**src/rtl/mbox_arbiter.sv**
```systemverilog
// mbox_arbiter: shared Z80/SPI mailbox store with a round-robin single-port arbiter and per-slot fresh flags
module mbox_arbiter #(
    parameter int SLOTS = 8,
    parameter int AW    = 3
) (
    input  logic               clk,
    input  logic               rst,
    input  logic               z80_req,
    input  logic               z80_we,
    input  logic [AW-1:0]      z80_addr,
    input  logic [7:0]         z80_wdata,
    output logic               z80_ack,
    output logic [7:0]         z80_rdata,
    input  logic               spi_req,
    input  logic               spi_we,
    input  logic [AW-1:0]      spi_addr,
    input  logic [7:0]         spi_wdata,
    output logic               spi_ack,
    output logic [7:0]         spi_rdata,
    output logic               z80_irq,
    output logic               spi_irq,
    output logic [SLOTS-1:0]   to_z80_fresh,
    output logic [SLOTS-1:0]   to_spi_fresh,
    output logic [8*SLOTS-1:0] mbox_flat
);
    logic [SLOTS-1:0][7:0] mem_q, mem_d;
    logic [SLOTS-1:0]      tz_q, tz_d, ts_q, ts_d;
    logic [7:0]            zrd_q, zrd_d, srd_q, srd_d;
    logic                  zack_q, zack_d, sack_q, sack_d;
    logic                  ptr_q, ptr_d;
    logic                  z_el, s_el, gz, gs;

    // ptr_q: 0 = Z80 wins the next tie, 1 = SPI wins the next tie
    always_comb begin
        z_el   = z80_req & ~zack_q;
        s_el   = spi_req & ~sack_q;
        gz     = z_el & (~s_el | ~ptr_q);
        gs     = s_el & ~gz;
        ptr_d  = (z_el & s_el) ? ~ptr_q : ptr_q;
        zack_d = gz;
        sack_d = gs;
        zrd_d  = (gz & ~z80_we) ? mem_q[z80_addr] : zrd_q;
        srd_d  = (gs & ~spi_we) ? mem_q[spi_addr] : srd_q;
        mem_d  = mem_q;
        tz_d   = tz_q;
        ts_d   = ts_q;
        if (gz & z80_we) begin
            mem_d[z80_addr] = z80_wdata;
            ts_d[z80_addr]  = 1'b1;
        end
        if (gz & ~z80_we) tz_d[z80_addr] = 1'b0;
        if (gs & spi_we) begin
            mem_d[spi_addr] = spi_wdata;
            tz_d[spi_addr]  = 1'b1;
        end
        if (gs & ~spi_we) ts_d[spi_addr] = 1'b0;
    end

    always_ff @(posedge clk) begin
        if (rst) begin
            mem_q  <= '0;
            tz_q   <= '0;
            ts_q   <= '0;
            zrd_q  <= '0;
            srd_q  <= '0;
            zack_q <= 1'b0;
            sack_q <= 1'b0;
            ptr_q  <= 1'b0;
        end else begin
            mem_q  <= mem_d;
            tz_q   <= tz_d;
            ts_q   <= ts_d;
            zrd_q  <= zrd_d;
            srd_q  <= srd_d;
            zack_q <= zack_d;
            sack_q <= sack_d;
            ptr_q  <= ptr_d;
        end
    end

    assign z80_ack      = zack_q;
    assign spi_ack      = sack_q;
    assign z80_rdata    = zrd_q;
    assign spi_rdata    = srd_q;
    assign to_z80_fresh = tz_q;
    assign to_spi_fresh = ts_q;
    assign z80_irq      = |tz_q;
    assign spi_irq      = |ts_q;
    assign mbox_flat    = mem_q;
endmodule

```
**config.mk**
```make
export PLATFORM = asap7
export DESIGN_NAME = mbox_arbiter
export DESIGN_NICKNAME = d
export VERILOG_FILES = /design/src/rtl/mbox_arbiter.sv
export SDC_FILE = /design/constraint.sdc
export NUM_CORES = 1
export LEC_CHECK = 0
export BUFFER_PORTS_ARGS = -buffer_cell BUFx2_ASAP7_75t_R
export CAP_MARGIN = 5
export CORE_MARGIN = 1
export CORE_UTILIZATION = 40
export CORNER = BC
export CTS_CLUSTER_DIAMETER = 50
export DETAILED_ROUTE_END_ITERATION = 10
export REMOVE_ABC_BUFFERS = 1
export SLEW_MARGIN = 20
export SYNTH_ARGS = -nofsm -noshare
export SYNTH_HDL_FRONTEND = slang
export SYNTH_SLANG_ARGS = --single-unit
```
**constraint.sdc**
```tcl
# times in ps, capacitances in fF
create_clock -name clk -period 360 [get_ports clk]
set_clock_uncertainty 20 [all_clocks]
set_input_delay 0 -clock clk [delete_from_list [all_inputs] [get_ports clk]]
set_output_delay 0 -clock clk [all_outputs]
set_load 2 [all_outputs]
```
-- Yosys cells after proc, flatten, opt, wreduce, memory -nomap -nowiden
Cells that the tools add are included.
- flip-flop bits (word level): 99
- input port bits: 28
- logic and storage cells: 66
- output and inout bits: 100
- magnitude comparators: 4
- multiplexer cells: 20
- bitwise logic cells: 23
- reductions and logical operators: 4
- operators with widths (kind ; count):
    $bwmux 64 ; 2
    $mux 64 ; 2
    $mux 8 ; 8
    $bmux 8 s3 ; 2
    $demux 8 s3 ; 2
    $and 8x8->8 ; 2
    $not 8->8 ; 2
    $or 8x8->8 ; 2
    $reduce_or 8->1 ; 2
    $and 1x1->1 ; 9
    $lt 3x4->1 const B ; 2
    $not 1->1 ; 7
    $demux 1 s3 ; 2
    $ge 3x1->1 const B ; 2
    $logic_and 1x1->1 ; 2
    $mux 1 ; 2
    $or 1x1->1 ; 1

-- Depth between registers and ports, before layout
Gate-level depths: netlist (run 1).
- word-level depth: 9
- gate-level depth with buffers: 8
- gate-level depth less buffers: 5

-- Least setup slack after synthesis (run 1)
No wires, ideal clock.
- kind: register -> register
- start: reg sack_q, in the netlist spi_ack
- end: reg mem_q, in the netlist mbox_flat[26]
- buffers on the path: 2
- arrival: 182.0 ps
- period minus slack after synthesis: 212.1 ps
- setup time: 10.1 ps
- cell stages (with the launch flop): 8
- path slack: 147.9 ps
- required time: 329.9 ps
- path through: DFFHQNx1 > NAND2x2 > OA21x2 > BUFx6f > BUFx4f > AO33x2 > AO21x1 > OA211x2
- longest elaborated chain between the ends: 9
- elaborated cells between the ends (all ways): 12
- classes of those cells: 3 x mux; 9 x bitwise
- ends and longest elaborated chain (item ; line ; source):
    start, declared ; 29 ; logic zack_q, zack_d, sack_q, sack_d;
    start signal, assigned ; 76 ; sack_q <= sack_d;
    $not 1->1 (*) ; 36 ; s_el = spi_req & ~sack_q;
    $and 1x1->1 (*) ; 36 ;
    $not 1->1 ; 37 ; gz = z_el & (~s_el | ~ptr_q);
    $or 1x1->1 ; 37 ;
    $and 1x1->1 ; 37 ;
    $and 1x1->1 or $not 1->1 (tied branches) ; 47, 38 ;
    $mux 64 or $and 1x1->1 (tied branches) ; 47, 38 ;
    $bwmux 64 or $and 1x1->1 (tied branches) ; 53, 52 ;
    $mux 64 (*) ; 52 ; if (gs & spi_we) begin
    end signal, assigned ; 70 ; mem_q <= mem_d;
    end, declared ; 26 ; logic [SLOTS-1:0][7:0] mem_q, mem_d;
Mark *: on every way between the ends. The rest lies on a longest branch, timed or not.
A chain may end at the register's enable or synchronous reset.

-- Final worst setup path (run 1)
- start: reg sack_q, in the netlist spi_ack
- end: reg mem_q, in the netlist mbox_flat[45]
Same word-level chain as after synthesis.

==> metrics.yaml, run 1 <==
final_layout:
  layout.nets: 956
  syn2layout_area_growth_pct: 19.9
  post_route_cells_drive_above_1_share_pct: 44.2
  num_antenna_cells: 0
  final-seq-area_um2: 28.9
  stdcell_count: 1043
  layout.filler_cells: 1220
  multi_input_comb_area_um2: 50.4
routing:
  drt_iter0_drc: 375
  ant_nets: 0
  num_vias: 8978
  drc_errors: 0
  wl_per_cell_um: 3.19
  drt_first_pass_iters: 5
  viasPerCell: 8.61
  route.final.wire_length_um: 3330
timing:
  period_minus_ws_final_ps: 300
  worst_slew_margin_rel_pct: 63.1
  fmax_ghz: 3.34
  setup_repair_after_global_routing_missed_its_margin: "no"
  hold_violations: 0
  least_margin_pin_slew_ps: 118
  finalSetupTns_ps: 0
  setup_viol_count_final: 0
  period_share_pct: 83.3
  drv_slew: 0
floorplanning:
  design.die.area_um2: 289
  die-width_um: 17.0
  io-pin-count: 128
  initial_core_util_pct: 40.6
  core.rowCount: 55
  design.core.area_um2: 222
  chipHeight_um: 17.0
grt:
  grt_max_degree: 42
  grt_pass1_vias: 7917
  globalRouteOverflowTotal: 0
  track_usage_pct: 13.6
  wire_length_of_the_first_global_routing_pass_um: 4720
logic_synthesis:
  synth_sequential_area_ratio_pct: 32.0
  yosysMostFrequentCell: "INVx1_ASAP7_75t_R"
  number_of_flip_flops_and_latches_in_the_synthesized_netlist: 99
  netlist.top_cell.by_area: "DFFHQNx1_ASAP7_75t_R"
  gate_count_post_synth: 730
  synthesis.yosys.warnings: 1
  synth_common_cells: "INVx1_ASAP7_75t_R, DFFHQNx1_ASAP7_75t_R, OA211x2_ASAP7_75t_R"
  synthDistinctLibCells: 38
  ys_top_cells_by_area: "DFFHQNx1_ASAP7_75t_R, OA211x2_ASAP7_75t_R, AO221x1_ASAP7_75t_R"
  synthFlopType: "DFFHQNx1_ASAP7_75t_R"
  synthDominantCellAreaShare_pct: 32.0
  synthArstFlopShare_pct: 0
  synthesis.area_um2: 90.1
  avgSynthCellArea_um2: 0.123
power_and_ir_drop:
  relative_contribution_of_combinational_cells_to_total_power_pct: 22.1
  p_leak_nw: 69.0
  vdd_drop_max_uv: 2350
  internal-power_mw: 0.671
  net_sw_power_mw: 0.286
  clock_power_share_pct: 31.3
  power.density_cell_area_nw_per_um2: 8860
  power.switching_fraction_pct: 29.9
  flop_pwr_share_pct: 46.6
clock_tree:
  cts.htree.levels: 3
  latest_clock_arrival_within_the_worst_skew_pair_ps: 52
  post_cts.repair.setup_buffers: 0
  cts-buffers-inserted: 9
  clock_sink_count: 99
  cts.path.max_buffers: 2
  cts_tree: "done"
  cts_root_buffer: "BUFx4_ASAP7_75t_R"
  clkTransAtPathRegs_ps: 23
place:
  global_placer_s_final_weighted_congestion: 0.611
  dp.cells: 914
  port_buffers: 127
  hpwl_um: 2150
hold_path:
  whs_path_depth: 6
  hold_path.class: "input port to register"
  min_from: "z80_wdata[6]"
outcome:
  outcome: "finished clean"
setup_path:
  cpPeakStageDelay_ps: 63
  crit_path_start_kind: "register"
  timing.critical_path.from: "spi_ack$_SDFF_PP0_"
  crit_type: "register to register"
  required_ps: 392
  cpMostUsedCell: "BUFx2_ASAP7_75t_R"
  endpoint_kind: "register"
  worstPathArrival_ps: 332
  timing.critical_path.slowest_stage_cell: "OA21x2_ASAP7_75t_R"
  ff2ff_path_depth: 8
  path_cells: "NAND2x2 -> OA21x2 -> BUFx3 -> AOI21x1 -> AO221x1 -> BUFx2 -> OA211x2 -> BUFx2"
  largest_driver_fanout_on_the_critical_path: 30
  timing.rr.start: "spi_ack$_SDFF_PP0_"
flow_run:
  max_cap_violations: 0
==> flip-flops by register name, indices dropped and copies added (netlist names) <==
| name | cells |
|---|---|
| mbox_flat | 64 |
| ptr_q | 1 |
| spi_ack | 1 |
| spi_rdata | 8 |
| to_spi_fresh | 8 |
| to_z80_fresh | 8 |
| z80_ack | 1 |
| z80_rdata | 8 |
==> logic make-up after synthesis <==
family,count (synthesis),synth area share [%]
flops,99,32.0
simple gates,161,16.9
compound gates,292,38.8
xor+xnor,1,0.178
buf+inv,177,12.1
==> layer usage <==
metal | track usage [%] | wire length (µm) | part of all wire (%) | up-vias
M1 | - | - | - | 3081
M2 | 30.4 | 1090 | 33 | 4701
M3 | 27.7 | 1560 | 47 | 1020
M4 | 3.49 | 503 | 15 | 176
M5 | 4.77 | 175 | 5.3 | 0
M6 | 0 | 0 | 0 | 0
M7 | 0 | 0 | 0 | -
==> path summary, 6_finish.rpt <==
| path | endpoint | slack [ps] |
|---|---|---|
| worst max-delay path | mbox_flat[45]$_SDFF_PP0_ | 60 |
| worst min-delay path | mbox_flat[54]$_SDFF_PP0_ | 1 |
| worst max register to register | mbox_flat[45]$_SDFF_PP0_ | 60 |
| worst min register to register | z80_rdata[3]$_SDFFE_PP0P_ | 24 |
==> through the flow <==
stage	hold WS [ps]	util, %	setup slack (ps)	power [mW]	instance area (µm²)
floorplan	-25.3	-	42.1	0.574	84.2
global placement	-0.0802	44.0	89.2	0.645	97.7
finish	1.39	48.7	60.2	0.957	108
global route	2.07	48.7	57.4	0.971	108
CTS	0.965	48.7	69.5	0.950	108
detailed placement	0.326	44.0	85.3	0.646	97.7
==> power by group through the flow <==
stage / registers, mW / clock network (mW) / logic, mW
global route: 0.447 / 0.306 / 0.217
global placement: 0.463 / 0 / 0.182
detailed placement: 0.463 / 0 / 0.183
finish: 0.446 / 0.300 / 0.212
CTS: 0.446 / 0.296 / 0.208
floorplan: 0.461 / 0 / 0.113
==> timing repair <==
item                                   in CTS  in global routing
hold buffers                              113                  0
gates resized for setup                     0                  0
endpoints found under the hold margin      91                  0
==> cell usage in the layout, fill, tap and decap left out, drive strengths merged <==
cell type and n:
OA21 9, AND4 7, AO222 1, DFFHQN 99, OA33 6, NOR2 36, AO33 1, OR2 4
AOI21 37, AOI22 6, XNOR2 1, NOR3 1, NAND3 1, AO221 55, OAI21 2, OAI22 5
NAND2 37, AND3 20, AO32 28, AND2 26, AND5 3, OR4 12, INV 115, AOI211 1
OR3 14, OA211 86, OA221 1, AO21 51, AOI221 2, BUF 265, OA22 1
==> worst max-delay path: cells and delay by family (launching register included) <==
| family | cells | cell delay [ps] |
|---|---|---|
| AO/OA/AOI/OAI | 4 | 124 |
| buffers and inverters | 3 | 68 |
| flip-flops | 1 | 56 |
| AND/OR/NAND/NOR | 1 | 23 |
==> final cells by class <==
class,instances,share of cell area [%]
clock buffers,14,1.86
clock inverters,2,0.135
inverters,113,4.59
multi-input cells,454,46.6
flip-flops and latches,99,26.7
well taps,110,2.97
repair buffers,251,17.1
No activity file was read; power rests on OpenSTA's default activity.
==> run 2, diff against run 1 <==
ABC_AREA = 1   (was not set)
clock period = 300 ps   (was 360 ps; I/O delays follow)
==> run 2 against run 1 <==
Effect of this change:
- global-route usage fell by 2.4 points
- die area rose by 25%
- wire length fell by 0.15%
- combinational power rose by 27%
- largest power group unchanged
- clock-buffer cell count did not move
- power rose by 18%
- synthesized area rose by 29%
==> metrics.yaml, run 2 <==
outcome:
  outcome: "finished clean"
place:
  pre_cts_worst_setup_slack_ps: 39.9
  hpwl_um: 2240
  port_buffers: 127
  global_placer_s_final_weighted_congestion: 0.575
clock_tree:
  clkTransAtPathRegs_ps: 23
  latest_clock_arrival_within_the_worst_skew_pair_ps: 51
  clock_sink_count: 99
  cts_root_buffer: "BUFx4_ASAP7_75t_R"
  cts.path.max_buffers: 2
  cts.htree.levels: 3
  cts-buffers-inserted: 9
  cts_tree: "done"
floorplanning:
  initial_core_util_pct: 40.8
  core.rowCount: 62
  design.die.area_um2: 362
  io-pin-count: 128
  die-width_um: 19.0
  design.core.area_um2: 284
  chipHeight_um: 19.0
timing:
  setup_repair_after_global_routing_missed_its_margin: "no"
  hold_violations: 0
  finalHoldWorstSlack_ps: 1.47
  least_margin_pin_slew_ps: 111
  finalSetupTns_ps: 0
  drv_slew: 0
  finalWorstSetupSlack_ps: 9.85
  period_share_pct: 96.7
  worst_slew_margin_rel_pct: 65.4
  setup_viol_count_final: 0
  period_minus_ws_final_ps: 290
  fmax_ghz: 3.45
hold_path:
  hold_path.class: "input port to register"
  whs_path_depth: 4
  min_from: "spi_addr[0]"
  whs_endpoint: "to_spi_fresh[3]$_SDFF_PP0_"
setup_path:
  ff2ff_path_depth: 9
  crit_path_start_kind: "register"
  timing.rr.start: "z80_ack$_SDFF_PP0_"
  largest_driver_fanout_on_the_critical_path: 14
  worstPathArrival_ps: 313
  endpoint_kind: "register"
  crit_type: "register to register"
  worstReg2RegEnd: "mbox_flat[55]$_SDFF_PP0_"
  required_ps: 323
  timing.reg2reg.setup_slack_ps: 10
logic_synthesis:
  synthesis.area_um2: 116
  synthArstFlopShare_pct: 0
  synthesis.yosys.warnings: 1
  synth_common_cells: "NOR2x1_ASAP7_75t_R, NAND2x1_ASAP7_75t_R, AOI21x1_ASAP7_75t_R"
  synthDistinctLibCells: 32
  synthDominantCellAreaShare_pct: 24.9
  number_of_flip_flops_and_latches_in_the_synthesized_netlist: 99
  yosysMostFrequentCell: "NOR2x1_ASAP7_75t_R"
  gate_count_post_synth: 959
  avgSynthCellArea_um2: 0.121
  ys_top_cells_by_area: "DFFHQNx1_ASAP7_75t_R, NOR2x1_ASAP7_75t_R, AOI21x1_ASAP7_75t_R"
  synthFlopType: "DFFHQNx1_ASAP7_75t_R"
  netlist.top_cell.by_area: "DFFHQNx1_ASAP7_75t_R"
  synth_sequential_area_ratio_pct: 24.9
grt:
  grt_pass1_vias: 8411
  grt_max_degree: 41
  track_usage_pct: 11.2
  wire_length_of_the_first_global_routing_pass_um: 4910
  globalRouteOverflowTotal: 0
final_layout:
  commonest_cells_after_routing_fill_and_taps_aside: "BUFx2_ASAP7_75t_R, NOR2x1_ASAP7_75t_R, NAND2x1_ASAP7_75t_R"
  layout.filler_cells: 1633
  layout.nets: 1234
  syn2layout_area_growth_pct: 18.0
  multi_input_comb_area_um2: 74.0
  layout_commonest_cell: "BUFx2_ASAP7_75t_R"
  largest_reg_flops: 64
  post_route_cells_drive_above_1_share_pct: 29.9
  final-seq-area_um2: 28.9
  num_antenna_cells: 0
routing:
  drt_first_pass_iters: 4
  drc_errors: 0
  drt_iter0_drc: 135
  wl_per_cell_um: 2.49
  viasPerCell: 6.85
  ant_nets: 0
  route.final.wire_length_um: 3330
  num_vias: 9144
flow_run:
  max_cap_violations: 0
power_and_ir_drop:
  vdd_drop_max_uv: 2680
  power.density_cell_area_nw_per_um2: 8290
  p_leak_nw: 87.3
run 2: cell types whose count changed after synthesis, sizes merged, moves of 55 or more:
cell / change
NOR2: +146
NAND2: +119
NAND3: +82
AOI21: +93
AO221: -55
OA211: -86
run 2: layout make-up:
type / count / area share, %
Clock buffer: 14 / 1.39
Tap cell: 124 / 2.64
Clock inverter: 2 / 0.107
Sequential cell: 99 / 21.1
Multi-Input combinational cell: 670 / 54.1
Timing Repair Buffer: 300 / 16.3
Inverter: 126 / 4.30
run 2: critical path, stage by stage, from the launching register on:
cell and delay [ps]:
DFFHQNx1_ASAP7_75t_R 45, AND2x2_ASAP7_75t_R 22, AOI21x1_ASAP7_75t_R 39, BUFx3_ASAP7_75t_R 34, NAND3x2_ASAP7_75t_R 32, INVx1_ASAP7_75t_R 36, AOI21x1_ASAP7_75t_R 10, BUFx2_ASAP7_75t_R 16
AOI21x1_ASAP7_75t_R 8, BUFx2_ASAP7_75t_R 17
run 2: repair_timing:
action / 4_1_cts / 5_1_grt
setup buffers: 0 / 0
gates resized for setup: 0 / 0
endpoints found under the hold margin: 95 / 0
hold buffers: 149 / 0
run 2: layer usage:
layer	track usage (%)	up-vias	wire length [µm]
M1	-	3533	-
M7	0	-	0
M4	2.56	78	315
M5	1.82	0	61
M6	0	0	0
M2	26.5	4991	1320
M3	23.3	542	1630
run 2: stage by stage:
step | instances | total power [mW] | utilization, % | area, µm²
after global placement | 1170 | 0.776 | 43.6 | 124
after CTS | 1335 | 1.13 | 48.2 | 137
after global routing | 1335 | 1.16 | 48.2 | 137
after floorplan | 895 | 0.679 | - | 109
after detailed placement | 1170 | 0.776 | 43.6 | 124
final | 1335 | 1.13 | 48.2 | 137
run 2: report_power, final:
part           switching, mW  internal, mW  total (mW)
combinational          0.177        0.0917       0.269
clock                  0.180         0.162       0.343
sequential           0.00807         0.514       0.522
total                  0.365         0.768        1.13
run 2: logic make-up after synthesis:
| kind of cell | count (synthesis) | share of synthesized area [%] |
|---|---|---|
| simple gates | 446 | 41.7 |
| compound gates | 224 | 22.1 |
| buf+inv | 190 | 11.2 |
| flops | 99 | 24.9 |
run 2: worst max-delay path by stage:
stage / start / depth (start not counted) / endpoint / slack [ps]
after floorplan: ptr_q$_SDFFE_PP0P_ / 6 / mbox_flat[21]$_SDFF_PP0_ / -45
after global placement: z80_ack$_SDFF_PP0_ / 7 / mbox_flat[53]$_SDFF_PP0_ / 44
after detailed placement: z80_ack$_SDFF_PP0_ / 7 / mbox_flat[53]$_SDFF_PP0_ / 40
after CTS: z80_ack$_SDFF_PP0_ / 9 / mbox_flat[55]$_SDFF_PP0_ / 14
after global routing: z80_ack$_SDFF_PP0_ / 9 / mbox_flat[55]$_SDFF_PP0_ / 1
final: z80_ack$_SDFF_PP0_ / 9 / mbox_flat[55]$_SDFF_PP0_ / 10
